File: config.mk
export PLATFORM = asap7
export DESIGN_NAME = mic_array_cfg_scheduler
export DESIGN_NICKNAME = d
export VERILOG_FILES = /design/src/rtl/mic_cfg_pkg.sv /design/src/rtl/mic_cfg_fifo.sv /design/src/rtl/mic_array_cfg_scheduler.sv
export SDC_FILE = /design/constraint.sdc
export NUM_CORES = 1
export LEC_CHECK = 0
export BUFFER_PORTS_ARGS = -buffer_cell BUFx2_ASAP7_75t_R
export CAP_MARGIN = 10
export CORE_UTILIZATION = 65
export CORNER = BC
export CTS_CLUSTER_DIAMETER = 50
export CTS_CLUSTER_SIZE = 40
export DETAILED_ROUTE_END_ITERATION = 7
export GPL_ROUTABILITY_DRIVEN = 0
export PLACE_DENSITY = 0.95
export REMOVE_ABC_BUFFERS = 1
export SLEW_MARGIN = 20
export SYNTH_ARGS = -nofsm -noshare
export SYNTH_HDL_FRONTEND = slang
export SYNTH_SLANG_ARGS = --single-unit
export TNS_END_PERCENT = 5
File: constraint.sdc
# times in ps, capacitances in fF
create_clock -name i_clk -period 450 [get_ports i_clk]
set_input_delay 67.5 -clock i_clk [delete_from_list [all_inputs] [get_ports i_clk]]
set_output_delay 67.5 -clock i_clk [all_outputs]
set_load 0.5 [all_outputs]
File: src/rtl/mic_cfg_pkg.sv
// Shared types and default widths for the mic-array configuration scheduler.
package mic_cfg_pkg;

  localparam int ADDR_W = 8;
  localparam int DATA_W = 16;
  localparam int TMR_W  = 20;

  typedef struct packed {
    logic [3:0]        array;
    logic              bcast;
    logic [ADDR_W-1:0] addr;
    logic [DATA_W-1:0] data;
  } cmd_t;

  localparam int CMD_W = $bits(cmd_t);

  typedef enum logic [2:0] {
    IDLE,
    SELECT,
    ISSUE,
    WAIT_ACK,
    WAIT_DONE,
    NEXT
  } sched_state_t;

endpackage

File: src/rtl/mic_cfg_fifo.sv
// Synchronous command FIFO; head entry is read straight from the storage registers.
module mic_cfg_fifo
  import mic_cfg_pkg::*;
#(
  parameter int DEPTH = 8
) (
  input  logic             i_clk,
  input  logic             i_reset,
  input  logic             i_push,
  input  logic [CMD_W-1:0] i_data,
  input  logic             i_pop,
  output logic [CMD_W-1:0] o_data,
  output logic             o_full,
  output logic             o_empty
);

  localparam int PW = $clog2(DEPTH);

  logic [CMD_W-1:0] r_mem [DEPTH];
  logic [PW:0]      r_wr_ptr;
  logic [PW:0]      r_rd_ptr;
  logic             w_push;
  logic             w_pop;

  // Extra pointer bit distinguishes full from empty when the indices match.
  assign o_empty = (r_wr_ptr == r_rd_ptr);
  assign o_full  = (r_wr_ptr[PW] != r_rd_ptr[PW]) &&
                   (r_wr_ptr[PW-1:0] == r_rd_ptr[PW-1:0]);
  assign w_push  = i_push && !o_full;
  assign w_pop   = i_pop && !o_empty;
  assign o_data  = r_mem[r_rd_ptr[PW-1:0]];

  always_ff @(posedge i_clk) begin
    if (i_reset) begin
      r_wr_ptr <= '0;
      r_rd_ptr <= '0;
    end else begin
      if (w_push) r_wr_ptr <= r_wr_ptr + 1'b1;
      if (w_pop)  r_rd_ptr <= r_rd_ptr + 1'b1;
    end
  end

  always_ff @(posedge i_clk) begin
    if (w_push) r_mem[r_wr_ptr[PW-1:0]] <= i_data;
  end

endmodule

File: src/rtl/mic_array_cfg_scheduler.sv
// Issues buffered register writes one at a time to the mic-array config controllers,
// walking enabled arrays for broadcasts and trapping controllers that never ack or finish.
//
//   state     | meaning
//   IDLE      | waiting for a command; pops FIFO head into cur
//   SELECT    | skip disabled/out-of-range target, wait for target not busy
//   ISSUE     | one-cycle start pulse to target, timer cleared
//   WAIT_ACK  | waiting for target busy to rise
//   WAIT_DONE | waiting for target busy to fall
//   NEXT      | advance broadcast index or finish
module mic_array_cfg_scheduler
  import mic_cfg_pkg::*;
#(
  parameter int NUM_ARRAYS   = 16,
  parameter int FIFO_DEPTH   = 8,
  parameter int ACK_TIMEOUT  = 64,
  parameter int DONE_TIMEOUT = 65535
) (
  input  logic                  i_clk,
  input  logic                  i_reset,
  input  logic                  i_cmd_valid,
  output logic                  o_cmd_ready,
  input  logic [3:0]            i_cmd_array,
  input  logic                  i_cmd_bcast,
  input  logic [ADDR_W-1:0]     i_cmd_addr,
  input  logic [DATA_W-1:0]     i_cmd_data,
  input  logic [NUM_ARRAYS-1:0] i_array_en,
  input  logic [NUM_ARRAYS-1:0] i_arr_busy,
  output logic [NUM_ARRAYS-1:0] o_arr_start,
  output logic [ADDR_W-1:0]     o_arr_addr,
  output logic [DATA_W-1:0]     o_arr_data,
  output logic                  o_sched_idle,
  output logic                  o_err_flag,
  output logic [3:0]            o_err_array,
  input  logic                  i_err_clr,
  output logic [15:0]           o_done_count
);

  sched_state_t r_state, w_next;
  cmd_t         r_cur, w_in_cmd, w_head;
  logic [4:0]   r_idx;
  logic [TMR_W-1:0] r_tmr;
  logic         r_err_flag;
  logic [3:0]   r_err_array;
  logic [15:0]  r_done_count;

  logic w_full, w_empty, w_pop;
  logic w_sel_en, w_sel_busy, w_oob, w_last;
  logic w_ack_tmo, w_done_tmo;
  logic w_idx_inc, w_tmr_clr, w_tmr_inc, w_timeout, w_done;

  assign w_in_cmd = '{array: i_cmd_array, bcast: i_cmd_bcast, addr: i_cmd_addr, data: i_cmd_data};

  mic_cfg_fifo #(.DEPTH(FIFO_DEPTH)) u_fifo (
    .i_clk   (i_clk),
    .i_reset (i_reset),
    .i_push  (i_cmd_valid),
    .i_data  (w_in_cmd),
    .i_pop   (w_pop),
    .o_data  (w_head),
    .o_full  (w_full),
    .o_empty (w_empty)
  );

  // Index is one bit wider than the array field so out-of-range targets are representable.
  always_comb begin
    w_sel_en   = 1'b0;
    w_sel_busy = 1'b0;
    for (int i = 0; i < NUM_ARRAYS; i++) begin
      if (r_idx == 5'(i)) begin
        w_sel_en   = i_array_en[i];
        w_sel_busy = i_arr_busy[i];
      end
    end
  end

  assign w_oob      = (r_idx >= 5'(NUM_ARRAYS));
  assign w_last     = (r_idx == 5'(NUM_ARRAYS - 1));
  assign w_ack_tmo  = (r_tmr == TMR_W'(ACK_TIMEOUT - 1));
  assign w_done_tmo = (r_tmr == TMR_W'(DONE_TIMEOUT - 1));

  always_ff @(posedge i_clk) begin
    if (i_reset) r_state <= IDLE;
    else         r_state <= w_next;
  end

  always_comb begin
    w_next = r_state;
    case (r_state)
      IDLE:      if (!w_empty) w_next = SELECT;
      SELECT: begin
        if (w_oob || !w_sel_en) begin
          if (!r_cur.bcast || w_oob || w_last) w_next = IDLE;
        end else if (!w_sel_busy) begin
          w_next = ISSUE;
        end
      end
      ISSUE:     w_next = WAIT_ACK;
      WAIT_ACK:  if (w_sel_busy || w_ack_tmo) w_next = WAIT_DONE == WAIT_DONE && w_sel_busy ? WAIT_DONE : NEXT;
      WAIT_DONE: if (!w_sel_busy || w_done_tmo) w_next = NEXT;
      NEXT:      w_next = (!r_cur.bcast || w_last) ? IDLE : SELECT;
      default:   w_next = IDLE;
    endcase
  end

  always_comb begin
    w_pop       = 1'b0;
    w_idx_inc   = 1'b0;
    w_tmr_clr   = 1'b0;
    w_tmr_inc   = 1'b0;
    w_timeout   = 1'b0;
    w_done      = 1'b0;
    o_arr_start = '0;
    case (r_state)
      IDLE:   w_pop = !w_empty;
      SELECT: w_idx_inc = !w_oob && !w_sel_en && r_cur.bcast && !w_last;
      ISSUE: begin
        w_tmr_clr = 1'b1;
        for (int i = 0; i < NUM_ARRAYS; i++) o_arr_start[i] = (r_idx == 5'(i));
      end
      WAIT_ACK: begin
        if (w_sel_busy)     w_tmr_clr = 1'b1;
        else if (w_ack_tmo) w_timeout = 1'b1;
        else                w_tmr_inc = 1'b1;
      end
      WAIT_DONE: begin
        if (!w_sel_busy)     w_done    = 1'b1;
        else if (w_done_tmo) w_timeout = 1'b1;
        else                 w_tmr_inc = 1'b1;
      end
      NEXT:    w_idx_inc = r_cur.bcast && !w_last;
      default: ;
    endcase
  end

  always_ff @(posedge i_clk) begin
    if (i_reset) begin
      r_cur        <= '0;
      r_idx        <= '0;
      r_tmr        <= '0;
      r_err_flag   <= 1'b0;
      r_err_array  <= '0;
      r_done_count <= '0;
    end else begin
      if (w_pop) begin
        r_cur <= w_head;
        r_idx <= w_head.bcast ? 5'd0 : {1'b0, w_head.array};
      end else if (w_idx_inc) begin
        r_idx <= r_idx + 5'd1;
      end
      if (w_tmr_clr)      r_tmr <= '0;
      else if (w_tmr_inc) r_tmr <= r_tmr + 1'b1;
      // First error is kept, but a timeout coinciding with a clear re-arms with the new index.
      if (w_timeout && (!r_err_flag || i_err_clr)) begin
        r_err_flag  <= 1'b1;
        r_err_array <= r_idx[3:0];
      end else if (i_err_clr) begin
        r_err_flag  <= 1'b0;
        r_err_array <= '0;
      end
      if (w_done) r_done_count <= r_done_count + 16'd1;
    end
  end

  assign o_cmd_ready  = !w_full;
  assign o_arr_addr   = r_cur.addr;
  assign o_arr_data   = r_cur.data;
  assign o_sched_idle = w_empty && (r_state == IDLE);
  assign o_err_flag   = r_err_flag;
  assign o_err_array  = r_err_array;
  assign o_done_count = r_done_count;

endmodule
==> impl_metrics.py, run 1 <==
metrics = {
    "run_status": {
        "status": "finished clean",
    },
    "route": {
        "via_count": 15470,
        "drt-total-wl_um": 4150,
        "post-route-drc-count": 0,
        "drt_iter0_markers": 502,
        "drt_pass1_iterations": 4,
        "via_per_inst": 7.774,
        "ant_nets": 0,
        "wl_per_cell_um": 2.085,
    },
    "power_and_ir_drop": {
        "p_int_w": 0.002266,
        "switching_power_w": 0.001077,
        "p_clk_share_pct": 12.7,
        "p_comb_share_pct": 38.1,
        "vdd_drop_max_uv": 5140,
        "power.leakage_nw": 144.3,
        "power_density_nw_per_um2": 14440,
        "switching_share_pct": 32.22,
        "seq_power_share_pct": 49.2,
    },
    "grt": {
        "grt_start_max_net_pins": 69,
        "grt.total_usage_pct": 11.42,
        "grt_pass1_wl_um": 6655,
        "grt_overflow": 0,
        "first_global_vias": 14060,
    },
    "clocking": {
        "cts.path.max_buffers": 3,
        "root_buffer": "BUFx4",
        "postCtsResizedCells": 0,
        "clk-insertion-delay-late_ps": 72,
        "cts_setup_buffers": 0,
        "htree_levels": 1,
        "cts_sinks": 317,
        "cts_tree": "built",
        "clk_pin_slew_ps": 36,
        "numCtsBuffers": 11,
        "hold_buffers": 0,
    },
    "finish": {
        "final_cell_area_um2": 231.5,
        "mostFrequentLayoutCells": "DFFHQNx1, AO21x1, NOR2x1",
        "n_antenna_cell": 0,
        "layout_commonest_cell": "DFFHQNx1",
        "area_growth_pct": 2.717,
        "fin_nets": 1918,
        "layout-drive-gt1-share_pct": 23.09,
        "ff_latch_area_um2": 92.48,
        "final_cells": 1990,
        "multi_input_area_um2": 111.7,
        "fill_cells": 1623,
    },
    "critical_path": {
        "endpoint_kind": "flip-flop",
        "cp.required_ps": 509,
        "cp_max_fo": 27,
        "start_kind": "flip-flop",
        "crit_type": "flip-flop to flip-flop",
        "cp_common_cell": "AO21x1",
        "crit_arrival_ps": 451,
        "cp_slowest_cell": "DFFHQNx1",
        "path_cells": "INVx3 > OA211x2 > OA211x2 > OR4x1 > AO21x1 > AO21x1 > AOI21x1 > AND5x1 > AO21x1",
        "slowest_delay_ps": 96,
    },
    "place": {
        "hpwl_um": 2719,
        "dp_cells": 1976,
        "numPortBuffers": 127,
        "placed_cell_area_um2": 229.5,
    },
    "floorplanning": {
        "die_h_um": 20.62,
        "die_area_um2": 425.3,
        "rows": 68,
        "coreArea_um2": 341.1,
        "dieWidth_um": 20.62,
        "start_util_pct": 66.10,
        "pin_count": 128,
    },
    "sta": {
        "clock.fmax_mhz": 2556,
        "period_share_pct": 86.93,
        "rsz0062_at_grt": "no",
        "finalClockSkew_ps": 8.001,
        "tightest_slew_ps": 153.3,
        "setup-violations-final": 0,
        "maxSlewViolCount": 0,
        "max_slew_margin_pct": 52.09,
        "min_period_ps": 391.2,
        "finalHoldViolCount": 0,
    },
    "yosys": {
        "yosys_warnings": 1,
        "synth.distinct_cells": 35,
        "syn-cell-area_um2": 225.4,
        "synthCells": 1848,
        "synth_top_cell_area_share_pct": 41.01,
        "post_synth.cell_area_avg_um2": 0.1220,
        "synthTopCellsByArea": "DFFHQNx1, AO21x1, NOR2x1",
        "yosysSeqAreaShare_pct": 41.01,
        "ys_seq_elements": 317,
        "synth_area_leader_cell": "DFFHQNx1",
    },
    "run": {
        "cap_violations": 0,
    },
    "min_path": {
        "hold_path_class": "input port to flip-flop",
    },
}
-- worst paths after layout --
| kind | slack, ps | cells after the start | start | endpoint |
|---|---|---|---|---|
| worst max-delay path | 59 | 9 | r_idx[2] | r_tmr[4] |
| worst min-delay path | 14 | 2 | i_reset | o_err_array[0] |
| worst max register to register | 59 | 9 | r_idx[2] | r_tmr[4] |
| worst min register to register | 45 | 1 | r_cur[24] | r_cur[24] |
-- per-layer routing --
metal	vias up	GRT usage, %	wire [µm]
M7	-	0	0
M5	2	1.731	84
M3	1056	24.54	2092
M1	6142	-	-
M4	76	2.178	518
M6	0	0	0
M2	8195	26.70	1454
-- critical path: cells and delay by family, from the launching register on --
kind	cells	cell delay, ps
AOI/OAI and AO/OA	6	178
DFF	1	96
buffers and inverters	1	28
and+or+nand+nor	2	64
-- cell usage after synthesis --
library cell and count:
OR2x2 9, OR3x1 94, NOR3x1 1, OA21x2 37, NOR2x2 2, INVx1 211, XNOR2x2 14, OA31x2 2
AND2x4 2, INVx2 2, AO21x2 1, AO221x1 3, NAND2x1 163, OA22x2 1, NOR2x1 215, DFFHQNx1 317
AOI21x1 13, OAI21x1 6, XOR2x2 4, AND3x1 78, AND4x1 19, BUFx6f 5, OA211x2 129, BUFx2 149
AO31x2 10, AO33x2 3, INVx3 1, AND2x2 37, AO21x1 271, AO32x1 6, OR5x1 8, OR4x1 14
AND5x1 13, BUFx3 4, AOI211x1 4
-- cell type report --
| cell class | instances | share of cell area (%) |
|---|---|---|
| clock buffers | 14 | 0.9004 |
| inverters | 214 | 4.068 |
| multi-input cells | 1159 | 48.26 |
| flip-flops and latches | 317 | 39.94 |
| well taps | 136 | 1.713 |
| repair buffers | 150 | 5.119 |
-- cells by family (layout without fill, tap and decap cells) --
group | after synthesis | in the layout | synth area share, %
flops | 317 | 317 | 41.01
buf+inv | 372 | 378 | 9.475
xor+xnor | 18 | 18 | 1.281
compound gates | 486 | 486 | 22.20
simple gates | 655 | 655 | 26.04
-- power by group through the flow --
stage | clock network [W] | registers, W | logic [W]
after global placement | 0 | 0.00168 | 0.00124
after detailed placement | 0 | 0.00169 | 0.00126
after floorplan | 0 | 0.00170 | 0.00108
after CTS | 0.000424 | 0.00164 | 0.00127
after global routing | 0.000444 | 0.00166 | 0.00133
final | 0.000423 | 0.00165 | 0.00127
-- registers in the layout, summed over array words and instances, names as in the netlist, named ones only --
register         cells
r_cur                1
o_err_flag           1
r_state              3
r_idx                5
r_tmr               20
o_arr_addr           8
u_fifo.r_wr_ptr      4
o_arr_data          16
u_fifo.r_rd_ptr      4
o_done_count        16
o_err_array          4
u_fifo.r_mem       232
-- through the flow --
stage          hold slack, ps  TNS [ps]  total power, W  worst slack, ps  util [%]
2_1_floorplan           38.00     -4489        0.002774           -207.7         -
4_1_cts                 14.46         0        0.003336            71.95     67.89
3_5_place_dp            42.79         0        0.002950            73.99     67.28
3_3_place_gp            39.97         0        0.002926            80.20     67.28
6_report                14.13         0        0.003343            58.81     67.89
5_1_grt                 12.33         0        0.003432            54.44     67.89
No activity file was read; power rests on OpenSTA's default activity.
==> inputs of run 2 (changes only) <==
Settings changed: CORE_UTILIZATION 65 to 25, PLACE_DENSITY 0.95 to 0.5.
==> run 2 against run 1 <==
Sequential share of layout area down 1.0 points. Maximum frequency rose by 3.2%. Clock power increased by 30%. Combinational power rose by 3%. Register-to-register slack improved by 12 ps. Cell count is 7.3% higher. Critical endpoint is now r_tmr[12].
==> impl_metrics.py, run 2 (synthesis results as in run 1) <==
metrics = {
    "run_status": {
        "status": "finished clean",
    },
    "finish": {
        "fin_nets": 1922,
        "layout-drive-gt1-share_pct": 23.29,
        "final_cell_area_um2": 237.6,
        "fill_cells": 3910,
        "fin_util_pct": 26.69,
        "largest_register_ffs": 232,
        "layout_commonest_cell": "DFFHQNx1",
        "area_growth_pct": 5.381,
        "multi_input_area_um2": 111.7,
        "mostFrequentLayoutCells": "DFFHQNx1, AO21x1, NOR2x1",
        "n_antenna_cell": 0,
        "ff_latch_area_um2": 92.48,
    },
    "grt": {
        "grt_pass1_wl_um": 7654,
        "grt.total_usage_pct": 5.781,
        "first_global_vias": 13650,
        "grt_overflow": 0,
        "grt_start_max_net_pins": 89,
    },
    "floorplanning": {
        "die_area_um2": 1026,
        "dieWidth_um": 32.03,
        "coreArea_um2": 890.1,
        "start_util_pct": 25.33,
        "die_h_um": 32.03,
        "rows": 110,
        "pin_count": 128,
    },
    "route": {
        "drt-total-wl_um": 5110,
        "wl_m4_um": 344,
        "drt_pass1_iterations": 4,
        "via_per_inst": 7.058,
        "drt-m2-wl_um": 2247,
        "post-route-drc-count": 0,
        "ant_nets": 0,
        "wl_per_cell_um": 2.393,
        "via_count": 15070,
        "dr_wl_m3_um": 2406,
        "drt_iter0_markers": 337,
    },
    "power_and_ir_drop": {
        "power.leakage_nw": 146.7,
        "vdd_drop_max_uv": 4539,
        "total_power_w": 0.003483,
        "power_density_nw_per_um2": 14660,
    },
    "critical_path": {
        "cp_max_fo": 18,
        "crit_type": "flip-flop to flip-flop",
        "crit_arrival_ps": 436,
        "cp.required_ps": 507,
        "start_kind": "flip-flop",
        "endpoint_kind": "flip-flop",
    },
    "clocking": {
        "root_buffer": "BUFx8",
        "numCtsBuffers": 11,
        "clk_pin_slew_ps": 30,
        "cts_tree": "built",
        "cts.path.max_buffers": 3,
        "cts_setup_buffers": 0,
        "hold_buffers": 0,
        "clk-insertion-delay-late_ps": 65,
        "cts_sinks": 317,
        "htree_levels": 1,
        "postCtsResizedCells": 0,
    },
    "sta": {
        "max_slew_margin_pct": 53.62,
        "period_share_pct": 84.20,
        "maxSlewViolCount": 0,
        "tightest_slew_ps": 148.4,
        "finalHoldViolCount": 0,
        "clock.fmax_mhz": 2639,
        "min_period_ps": 378.9,
        "finalClockSkew_ps": 7.363,
        "rsz0062_at_grt": "no",
        "setup-violations-final": 0,
        "postLayoutSetupSlackWorst_ps": 71.09,
        "tns_ps": 0,
    },
    "min_path": {
        "hold_path_class": "input port to flip-flop",
    },
    "place": {
        "placed_cell_area_um2": 233.9,
        "hpwl_um": 3204,
        "numPortBuffers": 127,
        "dpl_worst_slack_ps": 63.32,
    },
    "run": {
        "cap_violations": 0,
    },
}
run 2: cell types whose count changed in the layout (fill, tap and decap cells not counted):
cell	change
BUFx16f	+8
BUFx8	-5
BUFx4	-3
BUFx3	+2
BUFx6f	+2
BUFx2	+1
run 2: per-stage QoR:
stage                     hold WS (ps)  instances
after CTS                        16.92       2134
final                            20.57       2135
after global placement           39.97       2119
after floorplan                  38.00       1690
after detailed placement         40.17       2119
after global routing             17.31       2135
run 2: final cells by class:
| cell class | count | area share (%) |
|---|---|---|
| clock buffer | 15 | 1.491 |
| inverter | 214 | 3.965 |
| multi-input combinational | 1159 | 47.04 |
| timing repair buffer | 154 | 5.186 |
| sequential | 317 | 38.93 |
| tap | 276 | 3.388 |
run 2: power breakdown:
| group | internal [W] | total, W | switching [W] |
|---|---|---|---|
| clock | 0.000219 | 0.000548 | 0.000330 |
| sequential | 0.00145 | 0.00163 | 0.000179 |
| combinational | 0.000698 | 0.00131 | 0.000607 |
| total | 0.00237 | 0.00348 | 0.00112 |
run 2: path summary, 6_finish.rpt:
| kind | cells past startpoint | startpoint | slack, ps | to |
|---|---|---|---|---|
| worst min register to register | 1 | r_cur[24] | 40 | r_cur[24] |
| worst max register to register | 10 | r_idx[1] | 71 | r_tmr[12] |
| worst max-delay path | 10 | r_idx[1] | 71 | r_tmr[12] |
| worst min-delay path | 2 | i_cmd_addr[3] | 21 | u_fifo.r_mem[3][19] |
run 2: worst max-delay path, stage by stage, from the launching register on:
cell and delay [ps]:
DFFHQNx1 85, INVx2 35, AND2x2 30, AO33x2 30
OR4x1 26, AO21x1 32, AO21x1 23, AOI21x1 32
BUFx6f 27, AND5x1 30, AO21x1 13
run 2: layer usage:
metal / up-vias / GRT usage (%) / share of wire (%)
M1: 6151 / - / -
M2: 8216 / 14.19 / 44
M3: 640 / 11.60 / 47
M4: 61 / 1.357 / 6.7
M5: 0 / 0.8815 / 2.2
M6: 0 / 0 / 0
M7: - / 0 / 0
==> inputs of run 3 (changes only) <==
Clock period 450 ps to 360 ps, I/O delays scaled along.
==> run 3 against run 2 <==
Clock power up 26%. Core utilization rose by 0.24 points. Flip-flop and latch count is the same. Maximum frequency increased by 8.8%. Clock skew decreased by 0.72 ps. Register-to-register slack worse by 59 ps. Design area grew 0.90%.
==> impl_metrics.py, run 3 (synthesis results as in run 1) <==
metrics = {
    "grt": {
        "grt.total_usage_pct": 5.866,
        "grt_pass1_wl_um": 7796,
        "grt_start_max_net_pins": 97,
        "grt_use_m2_pct": 14.86,
        "first_global_vias": 13900,
        "grt_overflow": 0,
        "m4_usage_pct": 1.312,
        "grt_most_used_layer": "M2",
        "m3_usage_pct": 11.31,
    },
    "sta": {
        "whs_ps": 8.101,
        "setup-violations-final": 0,
        "tns_ps": 0,
        "tightest_slew_ps": 164.9,
        "finalClockSkew_ps": 6.646,
        "rsz0062_at_grt": "no",
        "min_period_ps": 348.1,
        "period_share_pct": 96.70,
        "postLayoutSetupSlackWorst_ps": 11.87,
        "finalHoldViolCount": 0,
        "clock.fmax_mhz": 2872,
        "maxSlewViolCount": 0,
        "max_slew_margin_pct": 48.47,
    },
    "critical_path": {
        "slowest_delay_ps": 58,
        "r2r_start": "r_idx[0]",
        "cp.required_ps": 415,
        "cp_top_family": "simple AND/OR/NAND/NOR gates",
        "r2r-end": "r_tmr[15]",
        "ff2ff_setup_slack_ps": 12,
        "path_cells": "INVx1 > AND3x1 > AO33x2 > OR4x1 > AO21x1 > AND2x4 > AOI21x1 > BUFx3 > OR3x1 > AND3x1",
        "crit_arrival_ps": 403,
        "cp_slowest_cell": "DFFHQNx1",
        "start_kind": "flip-flop",
        "endpoint_kind": "flip-flop",
        "reg2regPathDepth": 10,
        "crit_start": "r_idx[0]",
        "cp_common_cell": "AND3x1",
        "path_buf_inv": 2,
        "crit_type": "flip-flop to flip-flop",
        "cp_max_fo": 13,
    },
    "clocking": {
        "cts_tree": "built",
        "cts_sinks": 317,
        "root_buffer": "BUFx8",
        "cts.path.max_buffers": 3,
        "postCtsResizedCells": 0,
        "numCtsBuffers": 11,
        "clk_pin_slew_ps": 26,
        "htree_levels": 1,
        "hold_buffers": 0,
        "cts_setup_buffers": 0,
        "clk-insertion-delay-late_ps": 64,
    },
    "floorplanning": {
        "dieWidth_um": 32.03,
        "pin_count": 128,
        "start_util_pct": 25.33,
        "die_h_um": 32.03,
        "die_area_um2": 1026,
        "rows": 110,
        "coreArea_um2": 890.1,
    },
    "route": {
        "drt_pass1_iterations": 4,
        "drt_iter0_markers": 432,
        "via_per_inst": 7.242,
        "wl_per_cell_um": 2.399,
        "via_count": 15610,
        "ant_nets": 0,
        "post-route-drc-count": 0,
        "drt-total-wl_um": 5173,
    },
    "power_and_ir_drop": {
        "power_density_nw_per_um2": 18270,
        "vdd_drop_max_uv": 5735,
        "power.leakage_nw": 149.5,
    },
    "min_path": {
        "worstHoldPathCells": 2,
        "min-delay-start": "i_cmd_data[5]",
        "min_to": "u_fifo.r_mem[7][5]",
        "hold_path_class": "input port to flip-flop",
    },
    "finish": {
        "n_antenna_cell": 0,
        "ff_latch_area_um2": 92.48,
        "layout_commonest_cell": "DFFHQNx1",
        "multi_input_area_um2": 111.7,
        "largest_register_ffs": 232,
        "fill_cells": 3956,
        "layout-drive-gt1-share_pct": 24.15,
        "fin_nets": 1943,
        "mostFrequentLayoutCells": "DFFHQNx1, AO21x1, NOR2x1",
        "area_growth_pct": 6.326,
    },
    "run": {
        "cap_violations": 0,
    },
    "place": {
        "dpl_worst_slack_ps": 12.23,
        "hpwl_um": 3426,
        "numPortBuffers": 127,
    },
    "run_status": {
        "status": "finished clean",
    },
}
run 3: cell type report:
type / instances / share of cell area [%]
multi-input combinational: 1159 / 46.62
sequential: 317 / 38.58
timing repair buffer: 175 / 6.028
inverter: 214 / 3.930
tap: 276 / 3.358
clock buffer: 15 / 1.478
run 3: routing by layer:
layer  vias to the layer above  wire (µm)  share of wire, %
M1                        6193          -                 -
M2                        8644       2338                45
M3                         714       2351                45
M4                          63        351               6.8
M5                           0        132               2.6
M6                           0          0                 0
M7                           -          0                 0
run 3: how the worst max path moves through the flow:
| stage | depth (start not counted) | end |
|---|---|---|
| after floorplan | 5 | r_idx[2] |
| after global placement | 10 | r_tmr[19] |
| after detailed placement | 10 | r_tmr[19] |
| after CTS | 10 | r_tmr[15] |
| after global routing | 10 | r_tmr[19] |
| final | 10 | r_tmr[15] |
run 3: report_power, final:
group          internal (W)  leakage (nW)  switching (W)
clock network      0.000274          3.42       0.000415
registers           0.00181          47.0       0.000224
logic              0.000885          99.1       0.000769
total               0.00297           150        0.00141
run 3: worst register-to-register path: cells and delay by family (launching register included):
kind	cells	stage delay, ps
AOI/OAI and AO/OA	3	102
buffers and inverters	2	66
DFF	1	58
and+or+nand+nor	5	114
run 3: stage by stage:
stage               area (µm²)  util, %  total power (W)  instances
floorplan                213.5        -         0.003468       1690
global placement         236.1    26.53         0.003743       2141
detailed placement       236.1    26.53         0.003751       2141
CTS                      239.7    26.93         0.004410       2156
global route             239.7    26.93         0.004533       2156
finish                   239.7    26.93         0.004379       2156
